===== src/rtl/seqdet_ctrl_pkg.sv =====
// Shared types and default widths for the sequence-detector frame controller.
package seqdet_ctrl_pkg;

    localparam int W_DEF     = 8;
    localparam int CNT_W_DEF = 4;

    typedef enum logic [1:0] {
        IDLE,
        CLEAR,
        SHIFT,
        DONE
    } state_t;

endpackage


===== src/rtl/seqdet_piso.sv =====
// Parallel-in serial-out shift register, MSB first, with a bit counter
// whose last flag marks the final bit of the frame.
import seqdet_ctrl_pkg::*;

module seqdet_piso #(
    parameter int W = W_DEF
) (
    input  logic         clk,
    input  logic         clr,
    input  logic         load,
    input  logic         shift,
    input  logic [W-1:0] data,
    output logic         sout,
    output logic         last
);

    localparam int BW = (W > 1) ? $clog2(W) : 1;

    logic [W-1:0]  r_shreg;
    logic [BW-1:0] r_bitcnt;

    always_ff @(posedge clk) begin
        if (clr) begin
            r_shreg  <= '0;
            r_bitcnt <= '0;
        end else if (load) begin
            r_shreg  <= data;
            r_bitcnt <= '0;
        end else if (shift) begin
            r_shreg  <= r_shreg << 1;
            r_bitcnt <= r_bitcnt + BW'(1);
        end
    end

    assign sout = r_shreg[W-1];
    assign last = (r_bitcnt == BW'(W - 1));

endmodule


===== src/rtl/seqdet_frame_ctrl.sv =====
// Frame controller feeding a serial Mealy sequence detector and counting hits.
// Define SEQDET_FRAME_CLEAR_EN to clear the detector before every frame.
import seqdet_ctrl_pkg::*;

module seqdet_frame_ctrl #(
    parameter int W     = W_DEF,
    parameter int CNT_W = CNT_W_DEF
) (
    input  logic             clk,
    input  logic             clr,
    input  logic             in_valid,
    input  logic [W-1:0]     in_data,
    output logic             in_ready,
    output logic             det_din,
    output logic             det_clr,
    input  logic             det_dout,
    output logic             busy,
    output logic [CNT_W-1:0] hit_cnt,
    output logic             done
);

`ifdef SEQDET_FRAME_CLEAR_EN
    localparam state_t S_FIRST = CLEAR;
`else
    localparam state_t S_FIRST = SHIFT;
`endif

    localparam logic [CNT_W-1:0] CNT_MAX = '1;

    state_t           r_state;
    state_t           w_next;
    logic [CNT_W-1:0] r_hit_cnt;
    logic             r_done;
    logic             w_load;
    logic             w_shift;
    logic             w_sout;
    logic             w_last;

    seqdet_piso #(
        .W(W)
    ) u_piso (
        .clk  (clk),
        .clr  (clr),
        .load (w_load),
        .shift(w_shift),
        .data (in_data),
        .sout (w_sout),
        .last (w_last)
    );

    always_comb begin
        w_next   = r_state;
        w_load   = 1'b0;
        w_shift  = 1'b0;
        in_ready = 1'b0;
        busy     = 1'b0;
        det_din  = 1'b0;
        det_clr  = clr;
        if (!clr) begin
            busy = (r_state != IDLE);
            unique case (r_state)
                IDLE: begin
                    in_ready = 1'b1;
                    if (in_valid) begin
                        w_load = 1'b1;
                        w_next = S_FIRST;
                    end
                end
`ifdef SEQDET_FRAME_CLEAR_EN
                CLEAR: begin
                    det_clr = 1'b1;
                    w_next  = SHIFT;
                end
`endif
                SHIFT: begin
                    det_din = w_sout;
                    w_shift = 1'b1;
                    if (w_last) w_next = DONE;
                end
                DONE:    w_next = IDLE;
                default: w_next = IDLE;
            endcase
        end
    end

    // Counter saturates; it holds its final value until the next accept.
    always_ff @(posedge clk) begin
        if (clr) begin
            r_state   <= IDLE;
            r_hit_cnt <= '0;
            r_done    <= 1'b0;
        end else begin
            r_state <= w_next;
            r_done  <= (w_next == DONE);
            if (w_load)
                r_hit_cnt <= '0;
            else if (w_shift && det_dout && r_hit_cnt != CNT_MAX)
                r_hit_cnt <= r_hit_cnt + CNT_W'(1);
        end
    end

    assign hit_cnt = r_hit_cnt;
    assign done    = r_done;

endmodule

===== config.mk =====
export PLATFORM = asap7
export DESIGN_NAME = seqdet_frame_ctrl
export DESIGN_NICKNAME = d
export VERILOG_FILES = /design/src/rtl/seqdet_ctrl_pkg.sv /design/src/rtl/seqdet_piso.sv /design/src/rtl/seqdet_frame_ctrl.sv
export SDC_FILE = /design/constraint.sdc
export NUM_CORES = 1
export LEC_CHECK = 0
export ABC_AREA = 0
export BUFFER_PORTS_ARGS = -buffer_cell BUFx2_ASAP7_75t_R
export CORE_MARGIN = 2.5
export CORE_UTILIZATION = 55
export CORNER = TC
export CTS_BUF_LIST = BUFx8_ASAP7_75t_R
export DETAILED_ROUTE_END_ITERATION = 7
export PLACE_DENSITY = 0.79
export SLEW_MARGIN = 20
export SYNTH_ARGS = -nofsm -noshare
export SYNTH_HDL_FRONTEND = slang
export SYNTH_HIERARCHICAL = 1
export SYNTH_MINIMUM_KEEP_SIZE = 0
export SYNTH_SLANG_ARGS = --single-unit

===== constraint.sdc =====
# times in ps, capacitances in fF
create_clock -name clk -period 260 [get_ports clk]
set_clock_uncertainty 5 [all_clocks]
set_input_delay 52 -clock clk [delete_from_list [all_inputs] [get_ports clk]]
set_output_delay 52 -clock clk [all_outputs]
set_load 1 [all_outputs]

==> summary.txt, run 1 <==
Drt
  – Avg WL per Cell: 1.52 µm
  – Detailed Routing Iterations Pass 1: 2
  – DR DRC count: 0
  – Initial drt markers: 2
  – Antenna Violating Nets Remaining: 0
  – Total Wirelength: 245 µm
  – Vias per cell: 5.80
  – Total vias in the final route: 934

Timing
  – RSZ-0062 raised after global routing: yes
  – Fmax: 3890 MHz
  – Final critical-path required period: 257 ps
  – Worst Tran Pin Value: 52.7 ps
  – Pins Over Slew Limit: 0
  – Final worst setup slack: 3.13 ps
  – Final setup violation count: 0
  – Fin. Hold Viols: 0
  – Slew headroom: 0.835
  – Final period utilization: 0.988

Synthesis
  – XOR/XNOR Fraction of Synth Area: 0.0125
  – Post-synth cell types: 24
  – Syn. warnings: 33
  – Syn_nets: 114
  – Synthesized instance count: 102
  – Register area share after synthesis: 0.410
  – FF+latch count, synth: 18
  – Syn Area/Cell: 0.125 µm²
  – Adder-Cell Fraction of Synth Area: 0
  – Cell Area, Synth: 12.8 µm²
  – Compound-cell area share of the yosys netlist: 0.193
  – Largest family of logic cells by synthesized area: simple AND/OR/NAND/NOR gates
  – Simple-Gate Fraction of Synth Area: 0.279

Placement
  – Place WS: 15.6 ps
  – Dpl hpwl: 197 µm
  – Number of buffers added on ports: 20
  – Routability congestion estimate: 0.484

Cells and area
  – Nets: 140
  – Multi-input gate area: 6.25 µm²
  – Area added between synthesis and finish: 25.2%
  – Post-layout util: 0.734
  – Storage cell area: 5.25 µm²
  – Fraction of layout instances using a drive strength above 1: 0.457
  – Filler cell count: 119
  – Antenna Cells: 0

Critical path
  – Worst Reg-to-Reg Cells: 7
  – Worst R2R End: u_piso/r_shreg[4]
  – Worst-path cell chain: INVx2 -> OR3x2 -> INVx5 -> AND2x4 -> BUFx6f
  – Max FO, Critical Path: 2
  – RR Startpoint: r_state[0]
  – Crit path required time: 203 ps
  – Crit path capture type: output port
  – Register-to-register setup slack: 10 ps
  – Critical Path Max Stage Delay: 59 ps
  – Crit path DAT: 200 ps
  – Critical Path Slowest Stage Cell: DFFHQNx1
  – CP startpoint kind: flip-flop
  – Critical path class: flip-flop to output port

Clocking
  – CTS tree: built
  – Clock Latency Late Sink: 45 ps
  – Clock Pin Slew Worst Setup and Hold Paths: 14 ps
  – CTS root buf: BUFx8
  – CTS buffer count: 3
  – CTS H-tree depth: 1
  – Clock Sinks: 18
  – # hold bufs at CTS: 0
  – CTS max path bufs: 2

Global route
  – Overall routing resource usage: 0.0315
  – Grt total ovfl: 0
  – First-pass GRT wire length: 391 µm
  – Vias in the first global route: 859
  – Pin count of the biggest net entering global routing: 19

Worst hold path
  – HP Class: input port to flip-flop
  – Worst hold endpoint: u_piso/r_shreg[0]
  – Hold path cells: 3
  – HP Start: in_data[0]

Floorplanning
  – Die W: 9.82 µm
  – Starting Density: 0.586
  – Full die area: 96.5 µm²
  – I/O pin count: 21
  – Die Y: 9.82 µm
  – FP Rows: 17
  – Core area: 21.8 µm²

Power
  – LEAKAGE: 0.0152 µW
  – Overall power: 192 µW
  – Worst VDD drop: 6.10 mV
  – PwrDens: 12000 nW/µm²

Flow run
  – Max_cap viols: 0

Status
  – Outcome: finished, final reports clean
-- cells in the final DEF, fill, tap and decap left out, drive strengths merged --
master and instances:
NAND2 8, INV 17, OR3 5, DFFHQN 18
OR4 2, OA21 5, AND3 8, OA211 5
OAI21 3, XNOR2 1, AND5 2, AO21 6
AND2 8, AO32 2, NOR2 4, BUF 29
OR2 2, AOI21 2
-- stage by stage --
step	cell area [µm²]	std cells	hold slack, ps	setup TNS (ps)
after floorplan	12.8	102	41.7	0
after global placement	15.0	155	62.2	0
after detailed placement	15.0	155	62.2	0
after CTS	15.9	161	24.9	0
after global routing	16.0	161	25.4	-2.72
final	16.0	161	25.9	0
-- synth_stat cells, drive strengths merged --
master / n / area (µm²)
OR2: 2 / 0.175
AO32: 2 / 0.233
INV: 17 / 0.831
AND5: 2 / 0.233
OR4: 2 / 0.204
OR3: 5 / 0.452
XNOR2: 1 / 0.160
DFFHQN: 18 / 5.25
NAND2: 8 / 0.700
BUF: 4 / 0.510
AO21: 6 / 0.554
AND2: 8 / 0.700
OAI21: 3 / 0.350
AND3: 8 / 0.700
AOI21: 2 / 0.233
OA211: 5 / 0.583
NOR2: 4 / 0.408
OA21: 5 / 0.510
-- final cells by class --
| class | instances | share of cell area |
|---|---|---|
| Inverter | 17 | 0.0528 |
| Sequential cell | 18 | 0.328 |
| Timing Repair Buffer | 25 | 0.123 |
| Tap cell | 34 | 0.0619 |
| Multi-Input combinational cell | 63 | 0.391 |
| Clock buffer | 4 | 0.0437 |
-- routing by layer --
metal,up-vias,share of wire,routed length (µm),global-route usage
M5,0,0.061,15,0.0133
M4,14,0.10,25,0.0243
M2,475,0.38,92,0.0573
M7,-,0,0,0
M1,389,-,-,-
M6,0,0,0,0
M3,56,0.46,112,0.0599
-- report_power, final --
part,switching (µW),leakage (µW),internal [µW]
sequential,2.55,0.00399,87.0
clock,26.3,0.000955,52.0
combinational,11.7,0.0103,12.6
-- kinds of logic after synthesis --
kind of cell    after synthesis
flops                        18
simple gates                 39
xor+xnor                      1
buf+inv                      21
compound gates               23
-- worst max-delay path by stage --
stage	startpoint	endpoint	slack, ps
global route	r_state[0]	det_din	-3
CTS	r_state[0]	det_din	0.5
floorplan	r_state[0]	u_piso/r_shreg[5]	28
finish	r_state[0]	det_din	3
global placement	clr	det_din	17
detailed placement	clr	det_din	16
-- flip-flops by register name, summed over array words and instances (netlist names) --
register         cells
done                 1
u_piso/r_bitcnt      3
hit_cnt              4
u_piso/r_shreg       8
r_state              2
-- worst max-delay path, delay by kind of cell (launching register included) --
kind	cells	cell delay [ps]
and+or+nand+nor	2	60
DFF	1	59
buffers and inverters	3	35
-- what timing repair did --
| action | CTS | global route |
|---|---|---|
| gates resized for setup | 2 | 2 |
| setup buffers | 2 | 0 |
| pin swaps | 1 | 1 |
| hold endpoints to repair | 0 | 0 |
| endpoints found under the setup margin | 1 | 1 |
Power figures use the tool's default switching activity.
==> run 2: changes to the inputs <==
--- a/config.mk
+++ b/config.mk
@@ -12,6 +12,7 @@
 export CORNER = TC
 export CTS_BUF_LIST = BUFx8_ASAP7_75t_R
 export DETAILED_ROUTE_END_ITERATION = 7
+export GPL_TIMING_DRIVEN = 0
 export PLACE_DENSITY = 0.79
 export SLEW_MARGIN = 20
 export SYNTH_ARGS = -nofsm -noshare
==> run 2 against run 1 <==
  * Flip-flop and latch count unchanged
  * Register-to-register slack worse by 2 ps
  * Sequential power about the same
  * Critical path type unchanged
  * Maximum frequency up 0.60%
  * Sequential share of layout area down 0.060 points
  * Clock power down 18%
  * Routed wire length up 2.9%
  * Hold slack worse by 1.2 ps
  * Die area unchanged
  * Global-route usage down 0.076 points
  * Cell area up 0.18%
  * Non-clock buffer count up 2
==> summary.txt, run 2 (synthesized netlist as in run 1, its figures left out) <==
Timing
  – RSZ-0062 raised after global routing: no
  – Final period utilization: 0.982 (-0.00587)
  – Slew headroom: 0.848 (+0.0129)
  – Final setup violation count: 0 (unchanged)
  – Final critical-path required period: 255 ps (-1.53 ps)
  – Worst Tran Pin Value: 48.6 ps (-4.14 ps)
  – Pins Over Slew Limit: 0 (unchanged)
  – Fin. Hold Viols: 0 (unchanged)
  – Fmax: 3920 MHz (+0.60%)
  – Setup_tns: 0 ps (unchanged)

Power
  – PwrDens: 11200 nW/µm² (-7.0%)
  – LEAKAGE: 0.0153 µW (+0.65%)
  – Overall power: 179 µW (-6.8%)
  – Worst VDD drop: 4.25 mV (-30%)

Clocking
  – Clock Sinks: 18 (unchanged)
  – CTS max path bufs: 2 (unchanged)
  – CTS buffer count: 3 (unchanged)
  – # hold bufs at CTS: 0 (unchanged)
  – CTS root buf: BUFx8
  – CTS tree: built
  – Clock Pin Slew Worst Setup and Hold Paths: 14 ps (about the same)
  – CTS H-tree depth: 1 (unchanged)
  – Clock Latency Late Sink: 44 ps (about the same)

Cells and area
  – Post-route insts no fill: 162 (+0.62%)
  – Biggest register: u_piso/r_shreg
  – Storage cell area: 5.25 µm² (unchanged)
  – Max reg flops: 8 (unchanged)
  – Commonest non-fill, non-tap cell in the layout: BUFx2
  – Filler cell count: 128 (+7.6%)
  – Most frequent cells in the layout: 20 x BUFx2, 18 x DFFHQNx1, 13 x INVx1
  – Multi-input gate area: 6.20 µm² (-0.93%)
  – Fraction of layout instances using a drive strength above 1: 0.461 (+0.00424)
  – Antenna Cells: 0 (unchanged)
  – Nets: 142 (+1.4%)
  – Area added between synthesis and finish: 25.4%

Critical path
  – Worst Reg-to-Reg Cells: 7 (unchanged)
  – Register-to-register setup slack: 8 ps (-2 ps)
  – Crit path capture type: output port
  – Crit path DAT: 198 ps (-2 ps)
  – RR Startpoint: r_state[0]
  – Critical path class: flip-flop to output port
  – Max FO, Critical Path: 2 (unchanged)
  – Crit path required time: 203 ps (about the same)
  – CP startpoint kind: flip-flop
  – Worst R2R End: u_piso/r_shreg[2]

Placement
  – Cells after DPL: 156 (+0.65%)
  – Number of buffers added on ports: 20 (unchanged)
  – Routability congestion estimate: 0.490 (+1.1%)
  – Dpl hpwl: 194 µm (-1.7%)

Drt
  – Routed wl M3: 124 µm (+11%)
  – Initial drt markers: 26 (+24)
  – Detailed Routing Iterations Pass 1: 2 (unchanged)
  – M4 routed WL: 25 µm (unchanged)
  – Vias per cell: 5.72 (-1.5%)
  – Total vias in the final route: 926 (-0.86%)
  – DR DRC count: 0 (unchanged)
  – Total Wirelength: 252 µm (+2.9%)
  – Antenna Violating Nets Remaining: 0 (unchanged)
  – Wl on M2: 91 µm (-1.1%)
  – Avg WL per Cell: 1.56 µm (+2.2%)

Global route
  – Grt total ovfl: 0 (unchanged)
  – First-pass GRT wire length: 393 µm (+0.51%)
  – Pin count of the biggest net entering global routing: 11 (-8)
  – Vias in the first global route: 878 (+2.2%)
  – Overall routing resource usage: 0.0308 (-0.000755)

Flow run
  – Max_cap viols: 0 (unchanged)

Floorplanning
  – Full die area: 96.5 µm² (unchanged)
  – Die W: 9.82 µm (unchanged)
  – Die Y: 9.82 µm (unchanged)
  – I/O pin count: 21 (unchanged)
  – Core area: 21.8 µm² (unchanged)
  – FP Rows: 17 (unchanged)
  – Starting Density: 0.586 (unchanged)

Worst hold path
  – Worst hold endpoint: u_piso/r_shreg[0]
  – HP Class: input port to flip-flop
  – HP Start: clr
  – Hold path cells: 2 (-1)

Status
  – Outcome: finished, final reports clean
run 2: cell types whose count changed in the layout (fill, tap and decap cells not counted), sizes merged:
cell	change
BUF	+1
run 2: worst max path at each step:
stage | from | cells after the start | end | slack, ps
6_report | r_state[0] | 5 | det_din | 5
5_1_grt | r_state[0] | 7 | u_piso/r_shreg[2] | 0.6
4_1_cts | r_state[0] | 5 | det_din | 0.4
3_5_place_dp | clr | 8 | u_piso/r_shreg[7] | -15
3_3_place_gp | clr | 8 | u_piso/r_shreg[7] | -14
2_1_floorplan | r_state[0] | 7 | u_piso/r_shreg[5] | 28
run 2: repair_timing:
action                                  in CTS  in global routing
gates resized for setup                      0                  1
endpoints found under the setup margin       1                  1
setup buffers                                2                  1
pin swaps                                    1                  1
run 2: worst max-delay path: stages, from the launching register on:
cell      delay (ps)
DFFHQNx1          58
INVx2             11
OR3x2             41
INVx4              9
AND2x2            19
BUFx3             16
run 2: area by class of cell:
class,count,share of cell area
tap,34,0.0618
clock buffer,3,0.0327
buffer,4,0.0318
timing repair buffer,23,0.108
inverter,17,0.0518
multi-input combinational,63,0.386
sequential,18,0.327
run 2: stage by stage:
step           setup slack (ps)  utilization  hold WS [ps]  area [µm²]
2_1_floorplan              28.3            -          41.7        12.8
3_3_place_gp              -14.0        0.699          62.5        15.2
3_5_place_dp              -15.1        0.699          63.7        15.2
4_1_cts                   0.402        0.731          25.0        15.9
5_1_grt                   0.614        0.735          25.0        16.0
6_report                   4.66        0.735          24.7        16.0
run 2: metal layers:
metal  GRT usage  share of wire  up-vias
M7             0              0        -
M6             0              0        0
M5        0.0150          0.044        0
M4        0.0169          0.099       14
M3        0.0562           0.49       47
M2        0.0629           0.36      473
M1             -              -      392
run 2: report_power, final:
part	leakage, µW	switching (µW)	internal, µW
Clock	0.000716	24.9	39.3
Combinational	0.0106	11.8	13.6
Sequential	0.00399	2.49	87.1
==> run 3: changes to the inputs <==
--- a/config.mk
+++ b/config.mk
@@ -8,12 +8,11 @@
 export ABC_AREA = 0
 export BUFFER_PORTS_ARGS = -buffer_cell BUFx2_ASAP7_75t_R
 export CORE_MARGIN = 2.5
-export CORE_UTILIZATION = 55
+export CORE_UTILIZATION = 53
 export CORNER = TC
-export CTS_BUF_LIST = BUFx8_ASAP7_75t_R
 export DETAILED_ROUTE_END_ITERATION = 7
 export GPL_TIMING_DRIVEN = 0
-export PLACE_DENSITY = 0.79
+export PLACE_DENSITY = 0.77
 export SLEW_MARGIN = 20
 export SYNTH_ARGS = -nofsm -noshare
 export SYNTH_HDL_FRONTEND = slang
==> run 3 against run 2 <==
  * The flow now finishes with violations (negative setup slack)
  * Global-route usage barely moved
  * Critical path type unchanged
  * Largest power group unchanged
  * Hold slack got worse by 4.4 ps
  * Sequential share of layout area fell by 0.44 points
==> summary.txt, run 3 (synthesized netlist as in run 1, its figures left out) <==
Status
  – Outcome: complete, but fails checks
  – Failing checks: negative setup slack

Cells and area
  – Max reg flops: 8 (unchanged)
  – Most frequent cells in the layout: 23 x BUFx2, 18 x DFFHQNx1, 13 x INVx1
  – Biggest register: u_piso/r_shreg
  – Antenna Cells: 0 (unchanged)
  – Nets: 146 (+2.8%)
  – Post-route insts no fill: 166 (+2.5%)
  – Fraction of layout instances using a drive strength above 1: 0.477 (+0.0163)
  – Commonest non-fill, non-tap cell in the layout: BUFx2
  – Area added between synthesis and finish: 27.1%

Critical path
  – Max FO, Critical Path: 2 (unchanged)
  – Crit path required time: 203 ps (about the same)
  – Register-to-register setup slack: 8 ps (about the same)
  – Critical path class: flip-flop to output port
  – Crit path DAT: 204 ps (+5 ps)
  – Worst R2R End: u_piso/r_shreg[2]
  – CP startpoint kind: flip-flop
  – Worst Reg-to-Reg Cells: 7 (unchanged)
  – Crit path capture type: output port
  – RR Startpoint: r_state[0]

Power
  – LEAKAGE: 0.0158 µW (+3.4%)
  – Worst VDD drop: 4.23 mV (-0.50%)
  – Overall power: 151 µW (-15%)
  – PwrDens: 9310 nW/µm² (-17%)

Worst hold path
  – HP Class: input port to flip-flop
  – HP Start: in_data[0]
  – Worst hold endpoint: u_piso/r_shreg[0]
  – Hold path cells: 3 (+1)

Timing
  – Slew headroom: 0.853 (+0.00468)
  – Worst Tran Pin Value: 47.1 ps (-1.50 ps)
  – Final setup violation count: 1 (+1)
  – Pins Over Slew Limit: 0 (unchanged)
  – Fin Hold WS: 20.3 ps (-4.41 ps)
  – Fmax: 3840 MHz (-2.1%)
  – Final period utilization: 1.00 (+0.0206)
  – Fin. Hold Viols: 0 (unchanged)
  – Final critical-path required period: 261 ps (+5.36 ps)
  – RSZ-0062 raised after global routing: yes
  – Final worst setup slack: -0.705 ps (-5.36 ps)

Placement
  – Routability congestion estimate: 0.504 (+2.9%)
  – Number of buffers added on ports: 20 (unchanged)
  – Cells after DPL: 156 (unchanged)
  – Dpl hpwl: 199 µm (+2.4%)

Drt
  – Routed wl M3: 107 µm (-14%)
  – Initial drt markers: 9 (-65%)
  – Antenna Violating Nets Remaining: 0 (unchanged)
  – Total vias in the final route: 944 (+1.9%)
  – M4 routed WL: 32 µm (+28%)
  – Wl on M2: 97 µm (+6.6%)
  – Vias per cell: 5.69 (-0.51%)
  – Avg WL per Cell: 1.54 µm (-1.2%)
  – Detailed Routing Iterations Pass 1: 4 (+2)
  – DR DRC count: 0 (unchanged)
  – Total Wirelength: 255 µm (+1.2%)

Clocking
  – CTS tree: built
  – Clock Sinks: 18 (unchanged)
  – CTS root buf: BUFx2
  – CTS max path bufs: 2 (unchanged)
  – CTS H-tree depth: 1 (unchanged)
  – # hold bufs at CTS: 0 (unchanged)
  – CTS buffer count: 3 (unchanged)
  – Clock Latency Late Sink: 44 ps (about the same)
  – Clock Pin Slew Worst Setup and Hold Paths: 30 ps (+17 ps)

Floorplanning
  – Die Y: 9.91 µm (+0.92%)
  – Full die area: 98.2 µm² (+1.8%)
  – Core area: 22.3 µm² (+2.3%)
  – FP Rows: 17 (unchanged)
  – Starting Density: 0.573 (-0.0130)
  – I/O pin count: 21 (unchanged)
  – Die W: 9.91 µm (+0.92%)

Global route
  – Grt total ovfl: 0 (unchanged)
  – Overall routing resource usage: 0.0312 (+0.000382)
  – First-pass GRT wire length: 402 µm (+2.3%)
  – Vias in the first global route: 925 (+5.4%)
  – Pin count of the biggest net entering global routing: 11 (unchanged)

Flow run
  – Max_cap viols: 0 (unchanged)
[run 3: cell count changes in the layout (fill, tap and decap cells not counted), sizes merged]
cell  change
BUF       +4
[run 3: metrics by stage]
step | TNS, ps | setup WS [ps] | area [µm²] | util
detailed placement | -43.5 | -15.7 | 15.2 | 0.683
global route | -7.23 | -7.23 | 16.3 | 0.729
global placement | -40.6 | -14.4 | 15.2 | 0.683
floorplan | 0 | 28.3 | 12.8 | -
finish | -0.705 | -0.705 | 16.3 | 0.729
CTS | 0 | 0.375 | 15.8 | 0.709
[run 3: power breakdown]
group          internal [µW]  switching, µW  leakage, µW
registers               85.9           2.55      0.00399
logic                   14.8           12.2       0.0116
clock network           12.1           23.8     0.000205
total                    113           38.6       0.0158
[run 3: worst max-delay path: stages, from the launching register on]
cell and delay, ps:
DFFHQNx1 63, INVx2 11, OR3x2 41, INVx4 10, AND2x4 18, BUFx6f 14
[run 3: area by class of cell]
class / count / area [µm²]
clock buffers: 3 / 0.219
multi-input cells: 63 / 6.25
repair buffers: 27 / 2.20
plain buffers: 4 / 0.510
fillers: 136 / 6.05
flip-flops and latches: 18 / 5.25
well taps: 34 / 0.991
inverters: 17 / 0.831
[run 3: repair_timing]
action,CTS,global route
setup buffers,4,3
pin swaps,1,1
gates resized for setup,1,2
endpoints found under the setup margin,1,2
cloned,0,0
[run 3: how the worst max path moves through the flow]
stage / slack, ps / depth (start not counted) / endpoint / startpoint
detailed placement: -16 / 8 / u_piso/r_shreg[7] / clr
global placement: -14 / 8 / u_piso/r_shreg[2] / clr
floorplan: 28 / 7 / u_piso/r_shreg[5] / r_state[0]
CTS: 0.4 / 5 / det_din / r_state[0]
global route: -7 / 5 / det_din / r_state[0]
finish: -0.7 / 5 / det_din / r_state[0]
[run 3: metal layers]
layer / up-vias / GRT usage / part of all wire
M4: 15 / 0.0233 / 0.13
M3: 40 / 0.0562 / 0.42
M5: 2 / 0.0153 / 0.067
M7: - / 0 / 0
M6: 0 / 0 / 0
M1: 400 / - / -
M2: 487 / 0.0592 / 0.38
